## src/rtl/keypad_pkg.sv

```systemverilog
// keypad_pkg: shared state encoding and constants for the keypad scan controller
package keypad_pkg;
    typedef enum logic [1:0] {SCAN, DEBOUNCE, HOLD} state_t;
    localparam int KEYCODE_W = 4;
    localparam logic [15:0] COLS_IDLE = '1;
endpackage

```

## src/rtl/keypad_sync.sv

```systemverilog
// keypad_sync: two-flop synchronizer resetting to all-ones (idle pulled-up lines)
module keypad_sync #(
    parameter int W = 4
) (
    input  logic         Clock,
    input  logic         Reset,
    input  logic [W-1:0] d,
    output logic [W-1:0] q
);
    logic [W-1:0] meta;
    always_ff @(posedge Clock) begin
        if (Reset) {q, meta} <= '1;
        else       {q, meta} <= {meta, d};
    end
endmodule

```

## src/rtl/keypad_scan_ctrl.sv

```systemverilog
// keypad_scan_ctrl: 4x4 keypad row scanner with press/release debounce and a valid/ack key output
module keypad_scan_ctrl
    import keypad_pkg::*;
#(
    parameter int ROWS = 4,
    parameter int COLS = 4,
    parameter int DEBOUNCE_TICKS = 3
) (
    input  logic                 Clock,
    input  logic                 Reset,
    input  logic                 ScanTick,
    input  logic [COLS-1:0]      Columns,
    output logic [ROWS-1:0]      Rows,
    output logic [KEYCODE_W-1:0] KeyCode,
    output logic                 KeyValid,
    input  logic                 Ack,
    output logic                 Busy
);
    localparam int RW = $clog2(ROWS);
    localparam int CW = $clog2(COLS);
    localparam logic [3:0] DT = 4'(DEBOUNCE_TICKS);
    state_t state, state_n;
    logic [RW-1:0] row, row_n, row_inc;
    logic [CW-1:0] col, col_n, low;
    logic [COLS-1:0] col_s, pat, pat_n;
    logic [3:0] cnt, cnt_n, rel, rel_n;
    logic [KEYCODE_W-1:0] code_n;
    logic valid_n, idle;
    keypad_sync #(.W(COLS)) u_sync (.Clock(Clock), .Reset(Reset), .d(Columns), .q(col_s));
    assign idle    = col_s == COLS_IDLE[COLS-1:0];
    assign row_inc = row == RW'(ROWS - 1) ? '0 : row + 1'b1;
    assign Rows    = ~(ROWS'(1) << row);
    assign Busy    = state != SCAN;
    // lowest closed column wins when several keys share the driven row
    always_comb begin
        low = '0;
        for (int i = COLS - 1; i >= 0; i--) low = col_s[i] ? low : CW'(i);
    end
    always_comb begin
        state_n = state;
        row_n   = row;
        col_n   = col;
        pat_n   = pat;
        cnt_n   = cnt;
        rel_n   = rel;
        code_n  = KeyCode;
        valid_n = KeyValid & ~Ack;
        if (ScanTick) begin
            case (state)
                SCAN: begin
                    row_n   = idle ? row_inc : row;
                    pat_n   = idle ? pat : col_s;
                    col_n   = idle ? col : low;
                    cnt_n   = idle ? cnt : 4'd1;
                    rel_n   = idle ? rel : 4'd0;
                    state_n = idle ? SCAN : (DT == 4'd1 ? HOLD : DEBOUNCE);
                    valid_n = valid_n | (!idle && DT == 4'd1);
                    code_n  = (!idle && DT == 4'd1) ? KEYCODE_W'(int'(row) * COLS + int'(low)) : KeyCode;
                end
                DEBOUNCE: begin
                    if (col_s != pat) begin
                        state_n = SCAN;
                        row_n   = row_inc;
                    end else if (cnt + 4'd1 == DT) begin
                        state_n = HOLD;
                        valid_n = 1'b1;
                        code_n  = KEYCODE_W'(int'(row) * COLS + int'(col));
                        rel_n   = 4'd0;
                    end else cnt_n = cnt + 4'd1;
                end
                HOLD: begin
                    rel_n = idle ? (rel == DT ? rel : rel + 4'd1) : 4'd0;
                    if (rel_n == DT && !KeyValid) begin
                        state_n = SCAN;
                        row_n   = row_inc;
                    end
                end
                default: state_n = SCAN;
            endcase
        end
    end
    always_ff @(posedge Clock) begin
        if (Reset) begin
            state    <= SCAN;
            row      <= '0;
            col      <= '0;
            pat      <= '1;
            cnt      <= '0;
            rel      <= '0;
            KeyCode  <= '0;
            KeyValid <= 1'b0;
        end else begin
            state    <= state_n;
            row      <= row_n;
            col      <= col_n;
            pat      <= pat_n;
            cnt      <= cnt_n;
            rel      <= rel_n;
            KeyCode  <= code_n;
            KeyValid <= valid_n;
        end
    end
endmodule

```

## config.mk

```make
export PLATFORM = asap7
export DESIGN_NAME = keypad_scan_ctrl
export DESIGN_NICKNAME = d
export VERILOG_FILES = /design/src/rtl/keypad_pkg.sv /design/src/rtl/keypad_sync.sv /design/src/rtl/keypad_scan_ctrl.sv
export SDC_FILE = /design/constraint.sdc
export NUM_CORES = 1
export LEC_CHECK = 0
export BUFFER_PORTS_ARGS = -buffer_cell BUFx2_ASAP7_75t_R
export CORE_MARGIN = 1
export CORE_UTILIZATION = 50
export CORNER = WC
export CTS_BUF_LIST = BUFx4_ASAP7_75t_R
export CTS_CLUSTER_SIZE = 25
export DETAILED_ROUTE_END_ITERATION = 7
export GPL_ROUTABILITY_DRIVEN = 1
export PLACE_DENSITY = 0.71
export SETUP_SLACK_MARGIN = 30.0
export SLEW_MARGIN = 20
export SYNTH_ARGS = -nofsm -noshare
export SYNTH_HDL_FRONTEND = slang
export SYNTH_SLANG_ARGS = --single-unit
```

## constraint.sdc

```tcl
# times in ps, capacitances in fF
create_clock -name Clock -period 495 [get_ports Clock]
set_input_delay 99 -clock Clock [delete_from_list [all_inputs] [get_ports Clock]]
set_output_delay 99 -clock Clock [all_outputs]
set_load 2 [all_outputs]
```

== After elaboration in Yosys (flattened, before gate mapping) ==
Index checks and enable logic that the tools add are counted.

* Bitwise operators: 5
* Add/subtract/negate cells: 4
* Reductions and logical operators: 12
* Muxes and demuxes: 28
* Shifts and indexed selects: 1
* Equal/unequal tests: 16

{| class="wikitable"
|+ Operators with widths
! cell !! number
|-
| 2-to-1 mux 4 bit || 8
|-
| 2-to-1 mux 2 bit || 11
|-
| AND reduction 5 bit || 3
|-
| != test 2 bit, second input constant || 7
|-
| equality test 4 x 2 -> 1 bit, second input constant || 3
|-
| case mux 2 bit (3 select lines) || 2
|-
| case mux 4 bit (3 select lines) || 1
|-
| adder 4 x 1 -> 4 bit, second input constant || 2
|-
| case mux 4 bit (2 select lines) || 1
|-
| AND reduction 3 bit || 2
|-
| 2-to-1 mux 1 bit || 5
|-
| adder 4 x 2 -> 4 bit || 1
|-
| equality test 2 bit, second input constant || 2
|-
| equality test 4 bit, second input constant || 1
|-
| != test 4 bit || 1
|-
| inverter 4 bit || 1
|-
| AND reduction 4 bit || 1
|-
| nonzero test 2 bit || 2
|-
| << shifter 1 x 2 -> 4 bit, first input constant || 1
|-
| != test 3 bit, second input constant || 1
|-
| inverter 1 bit || 3
|-
| nonzero test 3 bit || 1
|-
| adder 2 x 1 -> 2 bit, second input constant || 1
|-
| equality test 2 x 1 -> 1 bit, second input constant || 1
|-
| 4 further kinds || 4
|}

* Output and inout bits: 10
* Bits of input ports: 8
* Logic and storage cells: 76
* Flip-flop bits (word level): 31

== Longest topological paths before layout ==
Gate-level depths: netlist (run 1).

* Depth in word-level cells: 7
* Depth in mapped cells: 8
* Depth with buffers taken out: 5

== Hierarchy ==
From an unflattened synthesis (run 1), not the netlist that was laid out.

* Cells, all modules: 178
* Area total of the unflattened synthesis: 23.576 sq um

{| class="wikitable"
|+ By module, submodules not included
! module !! area each (sq um) !! sequential area each (sq um) !! instances !! cells an instance
|-
| keypad_scan_ctrl || 20.295 || 6.707 || 1 || 157
|-
| keypad_sync || 3.280 || 2.333 || 1 || 21
|}

== Worst setup path before layout (run 1) ==
Ideal clock, no wire load.

* Path type: register to register
* From: register u_sync.q[0]
* To: register KeyCode[2]
* Period minus slack after synthesis: 449.6 ps
* Arrival: 422.7 ps
* Slack: 45.4 ps
* Required time: 468.1 ps
* Cell stages (with the launch flop): 8
* Cells stage by stage: DFFHQNx1 > XOR2x1 > OR4x1 > OR5x1 > BUFx6f > NAND2x1 > OA211x2 > BUFx6f

* Longest elaborated chain between the ends: 3

{| class="wikitable"
|+ RTL lines
! element !! line !! source
|-
| start: declaration || keypad_sync.sv:8 || <nowiki>output logic [W-1:0] q</nowiki>
|-
| start signal: assignment || keypad_sync.sv:13 || <nowiki>else {q, meta} <= {meta, d};</nowiki>
|-
| != test 4 bit || keypad_scan_ctrl.sv:61 || <nowiki>if (col_s != pat) begin</nowiki>
|-
| inverter 1 bit (no source line) || - ||
|-
| AND reduction 4 bit (no source line) || - ||
|-
| end signal: assignment || keypad_scan_ctrl.sv:99 || <nowiki>KeyCode <= code_n;</nowiki>
|-
| end: declaration || keypad_scan_ctrl.sv:14 || <nowiki>output logic [KEYCODE_W-1:0] KeyCode,</nowiki>
|}

No other way between the ends.
A chain may end at the register's enable or synchronous reset.

== Worst setup path after layout (run 1) ==
* From: register state[1]
* To: register KeyCode[2]

* Longest elaborated chain between the ends: 2

{| class="wikitable"
|+ RTL lines
! element !! line !! source
|-
| start: declaration || keypad_scan_ctrl.sv:22 || <nowiki>state_t state, state_n;</nowiki>
|-
| start signal: assignment || keypad_scan_ctrl.sv:93 || <nowiki>state <= state_n;</nowiki>
|-
| equality test 2 x 1 -> 1 bit || keypad_scan_ctrl.sv:49 || <nowiki>case (state)</nowiki>
|-
| AND reduction 4 bit (no source line) || - ||
|}

No other way between the ends.

==> results.md, run 1 <==
- Post-CTS Resized: 0
- Sequential element share of the synthesized area: 0.397
- Distinct cells, synth: 27
- Final hold vios: 0
- Max Slew Vio Count: 0
- HPWL Detailed: 250 µm
- Fmax: 2230 MHz
- Clk_skew: 5.14 ps
- Arrival time worst endpoint: 506 ps
- Die Ht: 8.75 µm
- Drt pass-1 iters: 4
- Worst slack, placed: 39.5 ps
- Required time worst endpoint: 553 ps
- Port bufs: 17
- M2 WL: 137 µm
- Placed Area: 23.9 µm²
- DR vias/cell: 6.14
- Chip width: 8.75 µm
- Clock Latency Late Sink: 79 ps
- Overflow after GRT: 0
- Startpoint Class: flop
- CTS tree: built
- Worst setup path endpoint: KeyCode[2]
- DRC: 0
- Commonest cells after routing, fill and taps aside: DFFHQNx1, NAND2x1, INVx1, BUFx2, AO21x1
- Syn Area/Cell: 0.129 µm²
- Worst hold-check path type: primary input to flop
- Worst rel slew slack: 0.532
- RR Startpoint: state[1]
- Routed wl M3: 159 µm
- Routed Antenna Nets: 0
- Worst Tran Pin Value: 150 ps
- Period utilization: 0.905
- CTS max path bufs: 2
- Crit Path Max Fanout: 9
- Antenna diode count: 0
- Gr usage total: 0.0584
- Ports: 18
- Critical Path End Type: flop
- CTS HTree Levels: 2
- Largest net degree at the start of global routing: 17
- Post-Syn Instances: 176
- M4 WL post-DR: 31 µm
- Global placer's final weighted congestion: 0.481
- WHS: 53.7 ps
- Min cycle time layout: 448 ps
- Initial Util: 0.525
- Post-CTS Setup Inserts: 0
- Total CTS buffers: 5
- Final Setup Violations: 0
- DR vias: 1443
- RSZ-0062 raised after global routing: false
- Syn Std Cell Area: 22.8 µm²
- Setup CP Type: flop to flop
- Vias in the first global route: 1344
- WL/cell: 1.42 µm
- Die area: 76.5 µm²
- Syn_nets: 184
- Pwr Density: 4800 nW/µm²
- FF+latch count, synth: 31
- Final TNS setup: 0 ps
- Hold buffers post-CTS: 0
- Final worst slack: 46.9 ps
- Worst r2r dst: KeyCode[2]
- Core ar.: 43.4 µm²
- Maximum vdd drop: 0.00122 V
- Crit path from: state[1]
- Worst-case reg-to-reg path depth: 5
- Layout net count: 194
- Yosys Warn Count: 1
- CTS Root Cell: BUFx4
- Max Cap Viol: 0
- Post-Route WL: 334 µm
- LEAKAGE: 290 nW
- Share of cells above drive strength 1: 0.294
- Clk pin slew, worst setup/hold paths: 30 ps
- Commonest non-fill, non-tap cell in the layout: DFFHQNx1
- First-pass GRT wire length: 582 µm
- Area growth from synthesis to layout: 8.27%
- Final core utilization: 0.568
- Finished Cell Area: 24.6 µm²
- Clk sink count: 31
- Outcome: finished clean
- Cell Rows: 24
- Initial DRC count: 9
- FF-to-FF setup slack: 47 ps
[stage by stage]
stage               total power [mW]  std cells
floorplan                     0.0816        176
global placement              0.0839        227
detailed placement            0.0841        227
CTS                            0.119        235
global route                   0.122        235
finish                         0.118        235
[cell usage after synthesis (all sizes together)]
cell type	number	area, µm²
AOI21	4	0.467
XNOR2	1	0.160
OR2	7	0.612
OA33	1	0.146
OA211	7	0.816
AND3	7	0.612
DFFHQN	31	9.04
OAI22	2	0.292
AND2	3	0.262
AO31	1	0.233
OR5	3	0.350
BUF	16	1.60
OR3	6	0.525
AO21	10	0.875
NOR2	3	0.262
AO32	1	0.117
AND4	2	0.204
AOI211	3	0.525
OAI21	5	0.583
NAND2	26	2.27
INV	21	0.919
XOR2	4	0.656
OA21	5	0.510
OR4	7	0.714
[report_power, final]
group	total, mW	internal [mW]	switching (mW)
Sequential	0.0643	0.0611	0.00304
Clock	0.0363	0.0157	0.0206
Combinational	0.0178	0.00827	0.00931
Total	0.118	0.0851	0.0329
[registers in the layout, indices dropped and copies added (netlist names)]
register	flops
rel	4
row	2
u_sync.q	4
KeyValid	1
KeyCode	4
state	2
u_sync.meta	4
pat	4
col	2
cnt	4
[layout make-up]
| type | instances | area (µm²) |
|---|---|---|
| clock buffer | 5 | 0.510 |
| clock inverter | 3 | 0.190 |
| fill | 227 | 18.7 |
| inverter | 21 | 0.919 |
| multi-input combinational | 108 | 11.2 |
| sequential | 31 | 9.04 |
| tap | 48 | 1.40 |
| timing repair buffer | 19 | 1.39 |
[routing by layer]
metal / vias up / part of all wire / GRT usage
M1: 605 / - / -
M7: - / 0 / 0
M4: 8 / 0.093 / 0.0311
M5: 0 / 0.015 / 0.0185
M3: 71 / 0.48 / 0.112
M2: 759 / 0.41 / 0.124
M6: 0 / 0 / 0
[worst min path at each step]
| stage | start | end | slack (ps) | depth (start not counted) |
|---|---|---|---|---|
| finish | Columns[0] | u_sync.meta[0] | 54 | 2 |
| global route | Columns[3] | u_sync.meta[3] | 49 | 2 |
| CTS | Columns[0] | u_sync.meta[0] | 52 | 2 |
| detailed placement | u_sync.meta[3] | u_sync.q[3] | 68 | 1 |
| global placement | u_sync.meta[2] | u_sync.q[2] | 68 | 1 |
| floorplan | u_sync.meta[0] | u_sync.q[0] | 67 | 1 |
[cell families after synthesis]
family                 synth area share
AND/OR/NAND/NOR                   0.256
AO/OA/AOI/OAI                     0.201
buffers and inverters             0.111
flip-flops                        0.397
XOR/XNOR                         0.0359
[critical path: stages, from the launching register on]
cell and delay, ps:
DFFHQNx1 120, INVx1 55, OR3x1 63, OR5x1 117, NAND2x1 29, OA211x2 42
No activity file was read; power rests on OpenSTA's default activity.
==> run 2: changes to the inputs <==
--- a/config.mk
+++ b/config.mk
@@ -6,14 +6,16 @@
 export NUM_CORES = 1
 export LEC_CHECK = 0
 export BUFFER_PORTS_ARGS = -buffer_cell BUFx2_ASAP7_75t_R
+export CELL_PAD_IN_SITES_DETAIL_PLACEMENT = 0
+export CELL_PAD_IN_SITES_GLOBAL_PLACEMENT = 2
 export CORE_MARGIN = 1
-export CORE_UTILIZATION = 50
+export CORE_UTILIZATION = 40
 export CORNER = WC
 export CTS_BUF_LIST = BUFx4_ASAP7_75t_R
 export CTS_CLUSTER_SIZE = 25
 export DETAILED_ROUTE_END_ITERATION = 7
 export GPL_ROUTABILITY_DRIVEN = 1
-export PLACE_DENSITY = 0.71
+export PLACE_DENSITY_LB_ADDON = 0.1
 export SETUP_SLACK_MARGIN = 30.0
 export SLEW_MARGIN = 20
 export SYNTH_ARGS = -nofsm -noshare
==> run 2 against run 1 <==
  * Non-clock buffer count rose by 4
  * Clock skew down 1.7 ps
  * Power down 1.2%
  * Clock-buffer cell count is 1 higher
  * First-iteration DRC count rose by 110%
  * Combinational power up 5%
  * Final cell count increased by 3.4%
  * Wire length grew 5.7%
  * Die area up 19%
  * Critical path type unchanged
  * Highest routed layer unchanged
==> results.md, run 2 (synthesis gave the netlist of run 1 again) <==
- Chip width: 9.54 µm (+9.1%)
- Critical path cell sequence: XOR2x1, OR4x1, BUFx2, OA33x2, OAI21x1, OA211x2
- DRC: 0 (unchanged)
- Clk_skew: 3.47 ps (-1.67 ps)
- Maximum vdd drop: 0.000923 V (-24%)
- Worst rel slew slack: 0.595 (+0.0632)
- Period utilization: 0.881 (-0.0242)
- RR Startpoint: u_sync.q[0]
- WL/cell: 1.45 µm (+2.2%)
- DR vias: 1449 (+0.42%)
- Required time worst endpoint: 552 ps (about the same)
- Worst-case reg-to-reg path depth: 6 (+1)
- First-pass GRT wire length: 588 µm (+1.0%)
- Worst r2r dst: cnt[2]
- Post-Route WL: 353 µm (+5.7%)
- Commonest cells after routing, fill and taps aside: DFFHQNx1, NAND2x1, BUFx2, INVx1, AO21x1
- Finished Cell Area: 25.0 µm² (+1.5%)
- Outcome: finished clean
- Post-CTS Setup Inserts: 0 (unchanged)
- Placed Cells: 237 (+4.4%)
- Final hold vios: 0 (unchanged)
- Post-CTS Resized: 0 (unchanged)
- Area taken by flip-flops and latches: 9.04 µm² (unchanged)
- Antenna diode count: 0 (unchanged)
- Die Ht: 9.54 µm (+9.1%)
- Area growth from synthesis to layout: 9.93%
- Initial Util: 0.416 (-0.109)
- Largest net degree at the start of global routing: 18 (+1)
- WHS: 57.4 ps (+3.65 ps)
- Clock Latency Late Sink: 75 ps (-3 ps)
- Layout net count: 198 (+2.1%)
- Critical path's slowest cell: DFFHQNx1
- Critical Path End Type: flop
- Routed wl M3: 164 µm (+3.1%)
- Placed Area: 24.4 µm² (+1.9%)
- Total power: 0.117 mW (-1.2%)
- Drt pass-1 iters: 3 (-1)
- Vias in the first global route: 1376 (+2.4%)
- Hold EP: u_sync.meta[0]
- Multi-input logic area: 11.2 µm² (unchanged)
- Max Slew Vio Count: 0 (unchanged)
- Routed Antenna Nets: 0 (unchanged)
- CTS tree: built
- RSZ-0062 raised after global routing: false
- Post-route insts no fill: 243 (+3.4%)
- Initial DRC count: 19 (+10)
- LEAKAGE: 294 nW (+1.2%)
- Kind of cell adding the most delay to the critical path: compound AO/OA/AOI/OAI gates
- CTS Root Cell: BUFx4
- Cell Rows: 27 (+13%)
- Core ar.: 54.7 µm² (+26%)
- Global placer's final weighted congestion: 0.507 (+5.4%)
- Crit Path Max Fanout: 7 (-2)
- Overflow after GRT: 0 (unchanged)
- Setup CP Type: flop to flop
- Gr usage total: 0.0523 (-0.00602)
- Fillers: 283 (+25%)
- Startpoint Class: flop
- Arrival time worst endpoint: 493 ps (-13 ps)
- Min cycle time layout: 436 ps (-12.0 ps)
- Worst hold-check path type: primary input to flop
- DR vias/cell: 5.96 (-2.9%)
- FF-to-FF setup slack: 59 ps (+12 ps)
- Final Setup Violations: 0 (unchanged)
- Clk pin slew, worst setup/hold paths: 27 ps (-3 ps)
- M2 WL: 148 µm (+8.0%)
- Die area: 91.1 µm² (+19%)
- Crit path buf inv count: 1 (unchanged)
- CTS max path bufs: 2 (unchanged)
- Hold depth: 2 (unchanged)
- Share of cells above drive strength 1: 0.302 (+0.00747)
- Final TNS setup: 0 ps (unchanged)
- Ports: 18 (unchanged)
- Hold path start: Columns[0]
- M4 WL post-DR: 24 µm (-23%)
- Worst Tran Pin Value: 130 ps (-20.2 ps)
- Max Cap Viol: 0 (unchanged)
- Clk sink count: 31 (unchanged)
- Slowest stage delay, CP: 108 ps (-13 ps)
- Final core utilization: 0.457 (-0.111)
- HPWL Detailed: 269 µm (+7.8%)
- Total CTS buffers: 5 (unchanged)
- CTS HTree Levels: 2 (unchanged)
- Port bufs: 17 (unchanged)
- Worst slack, placed: 56.6 ps (+17.1 ps)
- Fmax: 2290 MHz (+2.7%)
- Pwr Density: 4670 nW/µm² (-2.7%)
- Commonest non-fill, non-tap cell in the layout: DFFHQNx1
- Hold buffers post-CTS: 0 (unchanged)
- Final worst slack: 58.9 ps (+12.0 ps)
-- run 2: changes by cell type in the layout (fill, tap and decap cells not counted), sizes merged --
cell  previous run  this run
BUF             24        29
INV             24        21
-- run 2: final cells by class --
class                   instances  share of cell area
multi-input cells             108               0.448
repair buffers                 23              0.0670
clock buffers                   6              0.0245
flip-flops and latches         31               0.361
inverters                      21              0.0367
well taps                      54              0.0629
-- run 2: power by group --
group          internal (mW)  total (mW)  leakage, nW  switching (mW)
logic                0.00871      0.0187          195         0.00976
registers             0.0612      0.0641         88.9         0.00281
clock network         0.0170      0.0341         9.90          0.0171
total                 0.0870       0.117          294          0.0297
-- run 2: metal layers --
| metal | global-route usage | vias up | share of wire |
|---|---|---|---|
| M7 | 0 | - | 0 |
| M6 | 0 | 0 | 0 |
| M5 | 0.0235 | 0 | 0.042 |
| M4 | 0.0225 | 15 | 0.068 |
| M3 | 0.0967 | 61 | 0.46 |
| M2 | 0.114 | 761 | 0.42 |
| M1 | - | 612 | - |
-- run 2: worst max path at each step --
stage | start | end | slack (ps) | cells past startpoint
finish | u_sync.q[0] | cnt[2] | 59 | 6
global route | u_sync.q[0] | cnt[2] | 42 | 6
CTS | u_sync.q[0] | cnt[2] | 57 | 6
detailed placement | u_sync.q[0] | cnt[2] | 57 | 6
global placement | ScanTick | KeyCode[3] | 53 | 6
floorplan | u_sync.q[0] | KeyCode[2] | 45 | 7
